### src/rtl/mips_pkg.sv
// Shared fetch-stage types and constants for the MIPS pipeline.
package mips_pkg;

    typedef enum logic [1:0] {
        IDLE,
        REQ,
        HOLD,
        HALT
    } fetch_state_t;

    localparam logic [31:0] NOP_INSTR    = 32'h0000_0000;
    localparam logic [31:0] RESET_VECTOR = 32'hBFC0_0000;

endpackage

### src/rtl/fetch_ctrl_if.sv
// Instruction-memory read bus between the fetch controller and instruction memory.
interface fetch_ctrl_if;

    logic [31:0] imem_address;
    logic        imem_read;
    logic        imem_waitrequest;
    logic [31:0] imem_readdata;

    modport master (
        output imem_address,
        output imem_read,
        input  imem_waitrequest,
        input  imem_readdata
    );

    modport slave (
        input  imem_address,
        input  imem_read,
        output imem_waitrequest,
        output imem_readdata
    );

endinterface

### src/rtl/fetch_timeout_ctr.sv
// Consecutive-waitrequest counter; expired fires on the TIMEOUT-th wait cycle.
module fetch_timeout_ctr #(
    parameter int unsigned TIMEOUT = 1024
) (
    input  logic clk,
    input  logic reset,
    input  logic clear,
    input  logic inc,
    output logic expired
);

    localparam int unsigned CW = $clog2(TIMEOUT + 1);

    logic [CW-1:0] cnt;

    assign expired = inc && (cnt == CW'(TIMEOUT - 1));

    always_ff @(posedge clk or posedge reset) begin
        if (reset) begin
            cnt <= '0;
        end else if (clear) begin
            cnt <= '0;
        end else if (inc && !expired) begin
            cnt <= cnt + 1'b1;
        end
    end

endmodule

### src/rtl/fetch_ctrl.sv
// Instruction fetch controller: gates PC advance and IF/ID loading around memory waits and stalls.
// Define FETCH_SKID_EN to buffer a response that arrives during a decode stall (HOLD state).
module fetch_ctrl
    import mips_pkg::*;
#(
    parameter logic [31:0] HALT_ADDR = 32'h0000_0000,
    parameter int unsigned TIMEOUT   = 1024
) (
    input  logic               clk,
    input  logic               reset,
    input  logic [31:0]        pc,
    input  logic               stall_id,
    fetch_ctrl_if.master       imem,
    output logic               pc_write,
    output logic               if_id_write,
    output logic               if_id_valid,
    output logic [31:0]        if_id_instr,
    output logic               halted,
    output logic               fetch_error
);

    fetch_state_t state;
    logic         at_halt;
    logic         resp;
    logic         wait_inc;
    logic         wait_clr;
    logic         expired;

`ifdef FETCH_SKID_EN
    logic [31:0]  skid_buf;
    logic         skid_vld;
`endif

    assign at_halt  = (pc == HALT_ADDR);
    assign wait_inc = (state == REQ) && !at_halt && imem.imem_waitrequest;
    assign resp     = (state == REQ) && !at_halt && !imem.imem_waitrequest;
    // Anything other than a counted wait is either a response or leaving REQ.
    assign wait_clr = !wait_inc;

    fetch_timeout_ctr #(
        .TIMEOUT (TIMEOUT)
    ) u_timeout (
        .clk     (clk),
        .reset   (reset),
        .clear   (wait_clr),
        .inc     (wait_inc),
        .expired (expired)
    );

    always_comb begin
        imem.imem_read    = 1'b0;
        imem.imem_address = '0;
        pc_write          = 1'b0;
        if_id_write       = 1'b0;
        if_id_valid       = 1'b0;
        if_id_instr       = NOP_INSTR;
        unique case (state)
            REQ: begin
                if (at_halt) begin
                    if_id_write = !stall_id;
                end else begin
                    imem.imem_read    = 1'b1;
                    imem.imem_address = pc;
                    if (imem.imem_waitrequest) begin
                        if_id_write = !stall_id;
                    end else if (!stall_id) begin
                        pc_write    = 1'b1;
                        if_id_write = 1'b1;
                        if_id_valid = 1'b1;
                        if_id_instr = imem.imem_readdata;
                    end
                end
            end
            HOLD: begin
`ifdef FETCH_SKID_EN
                if (!stall_id && skid_vld) begin
                    pc_write    = 1'b1;
                    if_id_write = 1'b1;
                    if_id_valid = 1'b1;
                    if_id_instr = skid_buf;
                end
`endif
            end
            HALT: begin
                if_id_write = !stall_id;
            end
            default: begin
            end
        endcase
    end

    assign halted = (state == HALT);

    always_ff @(posedge clk or posedge reset) begin
        if (reset) begin
            state       <= IDLE;
            fetch_error <= 1'b0;
`ifdef FETCH_SKID_EN
            skid_buf    <= '0;
            skid_vld    <= 1'b0;
`endif
        end else begin
            unique case (state)
                IDLE: state <= REQ;
                REQ: begin
                    if (at_halt) begin
                        state <= HALT;
                    end else if (expired) begin
                        fetch_error <= 1'b1;
                        state       <= HALT;
                    end
`ifdef FETCH_SKID_EN
                    else if (resp && stall_id) begin
                        skid_buf <= imem.imem_readdata;
                        skid_vld <= 1'b1;
                        state    <= HOLD;
                    end
`endif
                end
                HOLD: begin
`ifdef FETCH_SKID_EN
                    if (!stall_id) begin
                        skid_vld <= 1'b0;
                        state    <= REQ;
                    end
`else
                    state <= REQ;
`endif
                end
                HALT: state <= HALT;
                default: state <= IDLE;
            endcase
        end
    end

    // Without the skid buffer a stalled response is simply dropped and re-requested.
    logic unused_resp;
    assign unused_resp = resp;

endmodule

### src/flat_wrapper.sv
// flat-port wrapper written by rule: the top's interface ports become plain ports
module fetch_ctrl_flat import mips_pkg::*;
#(
    parameter logic [31:0] HALT_ADDR = 32'h0000_0000,
    parameter int unsigned TIMEOUT   = 1024
)
  (clk, reset, pc, stall_id, pc_write, if_id_write, if_id_valid, if_id_instr, halted, fetch_error, imem_imem_address, imem_imem_read, imem_imem_waitrequest, imem_imem_readdata);
  fetch_ctrl_if imem_i ();
  input  logic clk;
  input  logic reset;
  input  logic [31:0] pc;
  input  logic stall_id;
  output logic pc_write;
  output logic if_id_write;
  output logic if_id_valid;
  output logic [31:0] if_id_instr;
  output logic halted;
  output logic fetch_error;
  output wire logic [$bits(imem_i.imem_address)-1:0] imem_imem_address;
  output wire logic [$bits(imem_i.imem_read)-1:0] imem_imem_read;
  input wire logic [$bits(imem_i.imem_waitrequest)-1:0] imem_imem_waitrequest;
  input wire logic [$bits(imem_i.imem_readdata)-1:0] imem_imem_readdata;
  assign imem_imem_address = imem_i.imem_address;
  assign imem_imem_read = imem_i.imem_read;
  assign imem_i.imem_waitrequest = imem_imem_waitrequest;
  assign imem_i.imem_readdata = imem_imem_readdata;
  fetch_ctrl #(.HALT_ADDR(HALT_ADDR), .TIMEOUT(TIMEOUT)) u_core (.clk(clk), .reset(reset), .pc(pc), .stall_id(stall_id), .imem(imem_i), .pc_write(pc_write), .if_id_write(if_id_write), .if_id_valid(if_id_valid), .if_id_instr(if_id_instr), .halted(halted), .fetch_error(fetch_error));
endmodule
### config.mk
export PLATFORM = ihp-sg13g2
export DESIGN_NAME = fetch_ctrl_flat
export DESIGN_NICKNAME = d
export VERILOG_FILES = /design/src/rtl/mips_pkg.sv /design/src/rtl/fetch_ctrl_if.sv /design/src/rtl/fetch_timeout_ctr.sv /design/src/rtl/fetch_ctrl.sv /design/src/flat_wrapper.sv
export SDC_FILE = /design/constraint.sdc
export NUM_CORES = 1
export LEC_CHECK = 0
export ABC_AREA = 1
export BUFFER_PORTS_ARGS = -buffer_cell sg13g2_buf_2
export CELL_PAD_IN_SITES_DETAIL_PLACEMENT = 1
export CELL_PAD_IN_SITES_GLOBAL_PLACEMENT = 1
export CORE_MARGIN = 25
export CORE_UTILIZATION = 24
export CTS_CLUSTER_SIZE = 8
export DETAILED_ROUTE_END_ITERATION = 8
export MAX_ROUTING_LAYER = Metal4
export PLACE_DENSITY = 0.93
export REMOVE_ABC_BUFFERS = 1
export SYNTH_ARGS = -nofsm -noshare
export SYNTH_HDL_FRONTEND = slang
export SYNTH_SLANG_ARGS = --single-unit
export TNS_END_PERCENT = 100
### constraint.sdc
create_clock -name clk -period 1.4 [get_ports clk]
set_clock_uncertainty 0.15 [all_clocks]
set_input_delay 0.14 -clock clk [delete_from_list [all_inputs] [get_ports clk]]
set_output_delay 0.14 -clock clk [all_outputs]
set_load 0.05 [all_outputs]
==> results of run 1 <==
==> worst max-delay path by stage <==
stage                                                   start                           to  slack, ns  cells past startpoint
after global routing      u_core.u_timeout.cnt[0]$_DFFE_PP0P_  u_core.state[1]$_DFFE_PP0P_      -0.05                      9
after floorplan                   u_core.state[0]$_DFFE_PP0P_               if_id_instr[0]      -1.78                      6
after CTS                         u_core.state[0]$_DFFE_PP0P_              if_id_instr[24]      -0.05                      8
after detailed placement                               pc[20]              if_id_instr[12]      -0.02                     11
final                             u_core.state[0]$_DFFE_PP0P_               if_id_instr[3]       0.06                      8
after global placement                                 pc[20]              if_id_instr[26]       0.03                     11
==> power by group <==
group          switching (mW)  internal (mW)
Clock                  0.0834         0.0792
Sequential            0.00264          0.544
Combinational           0.233          0.226
Total                   0.319          0.849
==> layout make-up <==
cell class / count / area [µm²]
Multi-Input combinational cell: 145 / 1420
Sequential cell: 14 / 691
Fill cell: 603 / 3940
Inverter: 16 / 98.0
Timing Repair Buffer: 169 / 2240
Tie cell: 1 / 7.26
Clock buffer: 3 / 43.5
==> worst reg2reg max path: cells and delay by family (launching register included) <==
family,cells,stage delay [ns]
buffers and inverters,2,0.13
DFF,1,0.20
and+or+nand+nor,6,0.67
AOI/OAI and AO/OA,1,0.04
==> flip-flops by register name, summed over array words and instances, names as in the netlist <==
register and count:
u_core.fetch_error 1, u_core.state 2, u_core.u_timeout.cnt 11
==> through the flow <==
stage               std cells  setup WS (ns)  hold slack (ns)
finish                    348         0.0612            0.144
global route              348        -0.0512            0.165
CTS                       338        -0.0456           0.0876
detailed placement        334        -0.0235            0.130
global placement          334         0.0281            0.123
floorplan                 176          -1.78            0.114
==> cell families after synthesis <==
family,after synthesis
other cells,1
compound gates,4
simple gates,141
buf+inv,25
flops,14
==> layer usage <==
layer / up-vias / part of all wire [%] / wire length (µm)
Metal5: - / 0 / 0
Metal1: 887 / - / -
Metal2: 781 / 58 / 6320
Metal4: 0 / 0.96 / 105
Metal3: 24 / 41 / 4480
==> cell usage in the layout, fill, tap and decap left out, types with 8 or more instances in the layout <==
| cell | n |
|---|---|
| buf_2 | 96 |
| buf_8 | 49 |
| nor2b_2 | 44 |
| nor2_1 | 26 |
| nand2_1 | 25 |
| nor2b_1 | 23 |
| buf_1 | 18 |
| inv_1 | 12 |
| dfrbpq_1 | 11 |
| buf_4 | 9 |
| nand3_1 | 8 |
==> repair_timing <==
item | in CTS | in global routing
cloned | 0 | 0
setup buffers | 1 | 10
setup endpoints to repair | 53 | 69
gates resized for setup | 109 | 60
pin swaps | 0 | 8
==> results.yml, run 1 <==
status:
  status: "completed"
critical_path:
  r2r_slack_ns: 0.06
  cpMaxStageDelayCell: "dfrbpq_2"
  path_buf_inv: 5
  rr_startpoint: "u_core.u_timeout.cnt[0]$_DFFE_PP0P_"
  worst-setup-path-type: "reg2out"
  path_cells: "inv_2 > nor2_2 > inv_2 > nor3_2 > inv_4 > buf_8 > nor2b_1 > buf_4"
  r2r_cells: 9
  crit_path_frequent_cell: "inv_2"
  cpLargestDelayFamily: "buffers and inverters"
  cp.required_ns: 1.11
  cp-start-kind: "register"
  critPathMaxStageDelay_ns: 0.20
  cp-end-kind: "output port"
  crit_fanout: 7
  critical_path_arrival_ns: 1.05
  reg2reg_to: "u_core.u_timeout.cnt[8]$_DFFE_PP0P_"
route:
  drc: 0
  ant_nets: 0
  drt_iter0_drc: 102
  via_count: 1692
  vias_per_cell: 4.86
  routedWlPerCell_um: 31.3
  wl_um: 10900
  drtPass1Iterations: 4
placed_design:
  port_buffers: 137
  dp_hpwl_um: 8770
  placed_area_mm2: 0.00343
  place.gp.congestion: 0.769
synth:
  synth_cells: 185
  ys_seq_area_share_pct: 32.6
  yosys.area.top_type: "dfrbpq_1"
  yosysWarnings: 1
  yosysMostFrequentCell: "nor2b_1"
  synth_compound_area_share_pct: 1.72
  syn_area_mm2: 0.00211
  ys_top_cells_by_area: "dfrbpq_1, nor2b_1, nor2_1"
  synth_cell_types: 18
  avgSynthCellArea_um2: 11.4
  synth-seq-cells: 14
  synth_ff_type: "dfrbpq_1"
  synth_xor_area_share_pct: 0
  synth_comb_area_leader: "simple AND/OR/NAND/NOR gates"
  synth_top_area_share_pct: 32.6
  synthMuxAreaShare_pct: 0
  synth_common_cells: "nor2b_1, nor2_1, nand2_1, inv_1, dfrbpq_1"
  synth-simple-area-share_pct: 57.3
cells_and_area:
  area_growth_pct: 114
  nNetsFinal: 418
  drive_gt1_share_pct: 61.2
  antenna_cells: 0
  final_util_pct: 53.3
  final_area_mm2: 0.00451
timing:
  max-slew-margin-rel_pct: 92.3
  fin_crit_sh_pct: 95.6
  setup_viol_count_final: 0
  max_freq_mhz: 747
  tns_ns: 0
  maxSlewViolCount: 0
  drv_fanout: 0
  worst_slew_pin_slew_ns: 0.194
  rsz0062_at_grt: "true"
  hold_viol: 0
  min_period_ns: 1.34
clocking:
  clk_latency_ns: 0.18
  htreeDepth: 1
  numCtsBuffers: 3
  cts_tree: "built"
  numClockSinks: 14
  cts_hold_buffers: 0
  clk_pin_slew_ns: 0.05
  root_buffer: "buf_4"
  clockBufferDepth: 2
die:
  io-pin-count: 138
  rows: 24
  start_util_pct: 24.9
  dieArea_mm2: 0.0206
  coreArea_mm2: 0.00845
  die-width_um: 144
  die_h_um: 144
  tapCellCount: 0
power_and_ir_drop:
  power.leakage_nw: 263
  power_mw: 1.17
  power.density_mw_per_mm2: 259
  ir_worst_vdd_uv: 3570
global_routing:
  grt_overflow: 0
  track_usage_pct: 8.86
  grt_pass1_vias: 1672
  use_metal4_pct: 0
  use_metal2_pct: 17.9
  grtUsagemetal3_pct: 8.75
  antenna_found_initial: 0
  grt_max_degree: 9
  busiest_layer: "Metal2"
  grt_pass1_wl_um: 13900
worst_hold_path:
  holdCritStartpoint: "u_core.fetch_error$_DFFE_PP0P_"
  min_to: "u_core.fetch_error$_DFFE_PP0P_"
  hold_path_class: "reg2reg"
  holdPathStages: 1
job:
  cap_violations: 0
Power figures use the tool's default switching activity.
==> run 2, diff against run 1 <==
--- a/config.mk
+++ b/config.mk
@@ -15,6 +15,7 @@
 export DETAILED_ROUTE_END_ITERATION = 8
 export MAX_ROUTING_LAYER = Metal4
 export PLACE_DENSITY = 0.93
+export RECOVER_POWER = 25
 export REMOVE_ABC_BUFFERS = 1
 export SYNTH_ARGS = -nofsm -noshare
 export SYNTH_HDL_FRONTEND = slang
==> results.yml, run 2 (synthesis gave the netlist of run 1 again) <==
clocking:
  cts_hold_buffers: 0
  numCtsBuffers: 3
  clk_latency_ns: 0.18
  numClockSinks: 14
  clk_pin_slew_ns: 0.05
  htreeDepth: 1
  root_buffer: "buf_4"
  clockBufferDepth: 2
  cts_tree: "built"
cells_and_area:
  final_common_cell: "buf_2"
  nNetsFinal: 418
  final_util_pct: 53.2
  final_cell_mix: "buf_2, buf_8, nor2b_2"
  reg_top3: "u_core.u_timeout.cnt: 11 flops, u_core.state: 2 flops, u_core.fetch_error: 1 flops"
  final_area_mm2: 0.00450
  antenna_cells: 0
  area_growth_pct: 114
  largest_register_ffs: 11
  drive_gt1_share_pct: 60.1
  regMostFlops: "u_core.u_timeout.cnt"
power_and_ir_drop:
  power.density_mw_per_mm2: 260
  ir_worst_vdd_uv: 3660
  p_int_mw: 0.848
  p_seq_share_pct: 46.7
  p_clk_share_pct: 14.1
  power.leakage_nw: 263
  switching_share_pct: 27.5
  switchingPower_mw: 0.321
  comb_power_share_pct: 39.2
  power_mw: 1.17
timing:
  min_period_ns: 1.34
  max_freq_mhz: 744
  worst_slew_pin_slew_ns: 0.248
  fin_ws_ns: 0.0553
  fin_crit_sh_pct: 96.0
  maxSlewViolCount: 0
  hold_viol: 0
  setup_viol_count_final: 0
  max-slew-margin-rel_pct: 90.1
  rsz0062_at_grt: "true"
  drv_fanout: 0
  whs_ns: 0.146
global_routing:
  grt_pass1_wl_um: 13900
  grt_max_degree: 9
  grt_pass1_vias: 1672
  antenna_found_initial: 0
  grt_overflow: 0
  track_usage_pct: 8.86
placed_design:
  place.gp.congestion: 0.769
  dp_slack_ns: -0.0235
  dp_hpwl_um: 8770
  placed_area_mm2: 0.00343
  port_buffers: 137
critical_path:
  path_buf_inv: 2
  cpMaxStageDelayCell: "dfrbpq_2"
  worst-setup-path-type: "reg2reg"
  r2r_slack_ns: 0.06
  cp.required_ns: 1.30
  cpLargestDelayFamily: "simple AND/OR/NAND/NOR gates"
  path_cells: "nand2_2 > nor3_2 > nand3_1 > nor3_2 > nand3_1 > nor2_2 > inv_2 > buf_8 > o21ai_1"
  critical_path_arrival_ns: 1.24
  cp-end-kind: "register"
  cp-start-kind: "register"
  critPathMaxStageDelay_ns: 0.20
  crit_fanout: 6
die:
  coreArea_mm2: 0.00845
  dieArea_mm2: 0.0206
  die_h_um: 144
  rows: 24
  io-pin-count: 138
  tapCellCount: 0
  start_util_pct: 24.9
  die-width_um: 144
route:
  drt_iter0_drc: 103
  vias_per_cell: 4.88
  drtPass1Iterations: 4
  via_count: 1697
  ant_nets: 0
  wl_um: 10900
  routedWlPerCell_um: 31.4
  drc: 0
status:
  status: "completed"
worst_hold_path:
  hold_path_class: "reg2reg"
job:
  cap_violations: 0
[run 2: changes by cell type in the layout (fill, tap and decap cells not counted)]
cell   previous run  this run
buf_1            18        22
buf_2            96        92
[run 2: final timing paths]
path	from	depth (start not counted)	end
max	u_core.u_timeout.cnt[0]$_DFFE_PP0P_	9	u_core.u_timeout.cnt[8]$_DFFE_PP0P_
min	u_core.u_timeout.cnt[10]$_DFFE_PP0P_	1	u_core.u_timeout.cnt[10]$_DFFE_PP0P_
max reg2reg	u_core.u_timeout.cnt[0]$_DFFE_PP0P_	9	u_core.u_timeout.cnt[8]$_DFFE_PP0P_
min reg2reg	u_core.u_timeout.cnt[10]$_DFFE_PP0P_	1	u_core.u_timeout.cnt[10]$_DFFE_PP0P_
max in group asynchronous	reset	3	u_core.fetch_error$_DFFE_PP0P_
min in group asynchronous	reset	2	u_core.u_timeout.cnt[5]$_DFFE_PP0P_
[run 2: final cells by class]
class                      instances  area (µm²)
fill                             603        3950
timing repair buffer             169        2240
multi-input combinational        145        1420
sequential                        14         691
inverter                          16        98.0
clock buffer                       3        43.5
tie                                1        7.26
[run 2: power groups by stage]
stage / combinational (mW) / clock [mW] / sequential [mW]
CTS: 0.417 / 0.161 / 0.546
detailed placement: 0.351 / 0 / 0.553
global placement: 0.344 / 0 / 0.553
floorplan: 0.202 / 0 / 0.552
global route: 0.482 / 0.183 / 0.546
finish: 0.459 / 0.165 / 0.547
[run 2: per-stage QoR]
stage | TNS [ns] | cells
after floorplan | -58.46 | 176
after global placement | 0 | 334
after detailed placement | -0.216 | 334
after CTS | -0.657 | 338
after global routing | -0.515 | 348
final | 0 | 348
[run 2: worst reg2reg max path, delay by kind of cell, from the launching register on]
kind,cells,stage delay (ns)
compound gates,1,0.04
buf+inv,2,0.13
flops,1,0.20
simple gates,6,0.69
[run 2: metal layers]
metal	vias up	routed length, µm	global-route usage [%]	share of wire, %
Metal2	787	6360	17.9	58
Metal3	22	4490	8.75	41
Metal5	-	0	-	0
Metal4	0	90	0	0.82
Metal1	888	-	-	-
[run 2: timing repair]
item                       CTS  global route
pin swaps                    0             8
gates resized for setup    109            60
setup endpoints to repair   53            69
setup buffers                1            10
==> run 3, diff against run 2 <==
--- a/config.mk
+++ b/config.mk
@@ -9,6 +9,7 @@
 export BUFFER_PORTS_ARGS = -buffer_cell sg13g2_buf_2
 export CELL_PAD_IN_SITES_DETAIL_PLACEMENT = 1
 export CELL_PAD_IN_SITES_GLOBAL_PLACEMENT = 1
+export CORE_ASPECT_RATIO = 0.8
 export CORE_MARGIN = 25
 export CORE_UTILIZATION = 24
 export CTS_CLUSTER_SIZE = 8
==> results.yml, run 3 (synthesis gave the netlist of run 1 again) <==
global_routing:
  track_usage_pct: 8.79
  grt_pass1_wl_um: 14100
  grt_pass1_vias: 1762
  antenna_found_initial: 0
  grt_max_degree: 9
  grt_overflow: 0
critical_path:
  r2r_cells: 9
  critPathMaxStageDelay_ns: 0.22
  critical_path_arrival_ns: 1.14
  cp-start-kind: "register"
  worst-setup-path-type: "reg2out"
  path_buf_inv: 5
  cpLargestDelayFamily: "buffers and inverters"
  crit_path_frequent_cell: "inv_4"
  cp-end-kind: "output port"
  path_cells: "inv_4 > nor2_2 > inv_2 > nor3_2 > inv_4 > buf_4 > nor2b_2 > buf_8"
  cp.required_ns: 1.11
  crit_fanout: 8
  path_depth: 8
  cpMaxStageDelayCell: "dfrbpq_2"
die:
  tapCellCount: 0
  io-pin-count: 138
  rows: 21
  die-width_um: 155
  start_util_pct: 25.5
  coreArea_mm2: 0.00827
  die_h_um: 134
  dieArea_mm2: 0.0207
power_and_ir_drop:
  ir_worst_vdd_uv: 3890
  p_seq_share_pct: 48.6
  p_clk_share_pct: 14.0
  comb_power_share_pct: 37.5
  power.leakage_nw: 261
  switchingPower_mw: 0.312
  power.density_mw_per_mm2: 265
  switching_share_pct: 27.7
  power_mw: 1.13
  p_int_mw: 0.815
clocking:
  clockBufferDepth: 2
  htreeDepth: 1
  numClockSinks: 14
  clk_latency_ns: 0.17
  numCtsBuffers: 3
  cts_tree: "built"
  clk_pin_slew_ns: 0.05
  root_buffer: "buf_4"
worst_hold_path:
  hold_path_class: "reg2reg"
  holdPathStages: 1
cells_and_area:
  area_growth_pct: 102
  final_common_cell: "buf_2"
  antenna_cells: 0
  final_area_mm2: 0.00425
  largest_register_ffs: 11
  final_util_pct: 51.4
  final_cell_mix: "buf_2, nor2b_1, buf_8"
  drive_gt1_share_pct: 56.8
  reg_top3: "u_core.u_timeout.cnt: 11 flops, u_core.state: 2 flops, u_core.fetch_error: 1 flops"
  nNetsFinal: 415
  regMostFlops: "u_core.u_timeout.cnt"
route:
  wl_um: 11400
  vias_per_cell: 5.01
  ant_nets: 0
  drtPass1Iterations: 4
  routedWlPerCell_um: 33.0
  via_count: 1728
  drc: 0
  drt_iter0_drc: 79
timing:
  whs_ns: 0.139
  fin_ws_ns: -0.0331
  setup_viol_count_final: 7
  max-slew-margin-rel_pct: 90.7
  max_freq_mhz: 698
  maxSlewViolCount: 0
  drv_fanout: 0
  min_period_ns: 1.43
  hold_viol: 0
  worst_slew_pin_slew_ns: 0.233
  rsz0062_at_grt: "true"
  fin_crit_sh_pct: 102
placed_design:
  placed_area_mm2: 0.00344
  port_buffers: 137
  dp_hpwl_um: 8490
  place.gp.congestion: 0.813
status:
  status: "finished, violations left"
  violations: "setup timing"
job:
  cap_violations: 0
==> run 3: power by group through the flow <==
stage               logic, mW  registers, mW  clock network [mW]
global placement        0.343          0.553                   0
finish                  0.422          0.548               0.158
CTS                     0.369          0.546               0.163
floorplan               0.202          0.552                   0
detailed placement      0.350          0.553                   0
global route            0.443          0.547               0.175
==> run 3: timing repair <==
item,in CTS,in global routing
pin swaps,0,7
gates resized for setup,47,75
endpoints found under the setup margin,55,63
hold endpoints to repair,0,0
hold buffers,0,0
setup buffers,2,7
==> run 3: area by class of cell <==
cell class,count,area [µm²]
Tie cell,1,7.26
Inverter,16,102
Fill cell,602,4020
Sequential cell,14,691
Multi-Input combinational cell,145,1370
Clock buffer,3,43.5
Timing Repair Buffer,166,2030
==> run 3: through the flow <==
stage               setup TNS (ns)  setup slack [ns]  cells
global placement                 0            0.0230    333
global route                 -2.58            -0.109    345
CTS                         -0.189           -0.0245    338
floorplan                   -58.46             -1.78    176
detailed placement               0           0.00127    333
finish                     -0.0954           -0.0331    345
==> run 3: worst paths after layout <==
path / from / slack [ns] / end
max in group asynchronous: reset / 0.64 / u_core.u_timeout.cnt[4]$_DFFE_PP0P_
setup reg to reg: u_core.u_timeout.cnt[1]$_DFFE_PP0P_ / 0.03 / u_core.u_timeout.cnt[1]$_DFFE_PP0P_
hold / removal: u_core.u_timeout.cnt[10]$_DFFE_PP0P_ / 0.14 / u_core.u_timeout.cnt[10]$_DFFE_PP0P_
hold reg to reg: u_core.u_timeout.cnt[10]$_DFFE_PP0P_ / 0.14 / u_core.u_timeout.cnt[10]$_DFFE_PP0P_
min in group asynchronous: reset / 0.16 / u_core.state[0]$_DFFE_PP0P_
setup / recovery: u_core.state[0]$_DFFE_PP0P_ / -0.03 / if_id_instr[2]
==> run 3: layer usage <==
| metal | vias to the layer above | track usage [%] | wire, µm |
|---|---|---|---|
| Metal3 | 22 | 10.9 | 5360 |
| Metal1 | 884 | - | - |
| Metal2 | 822 | 14.8 | 5960 |
| Metal4 | 0 | 0 | 89 |
| Metal5 | - | - | 0 |
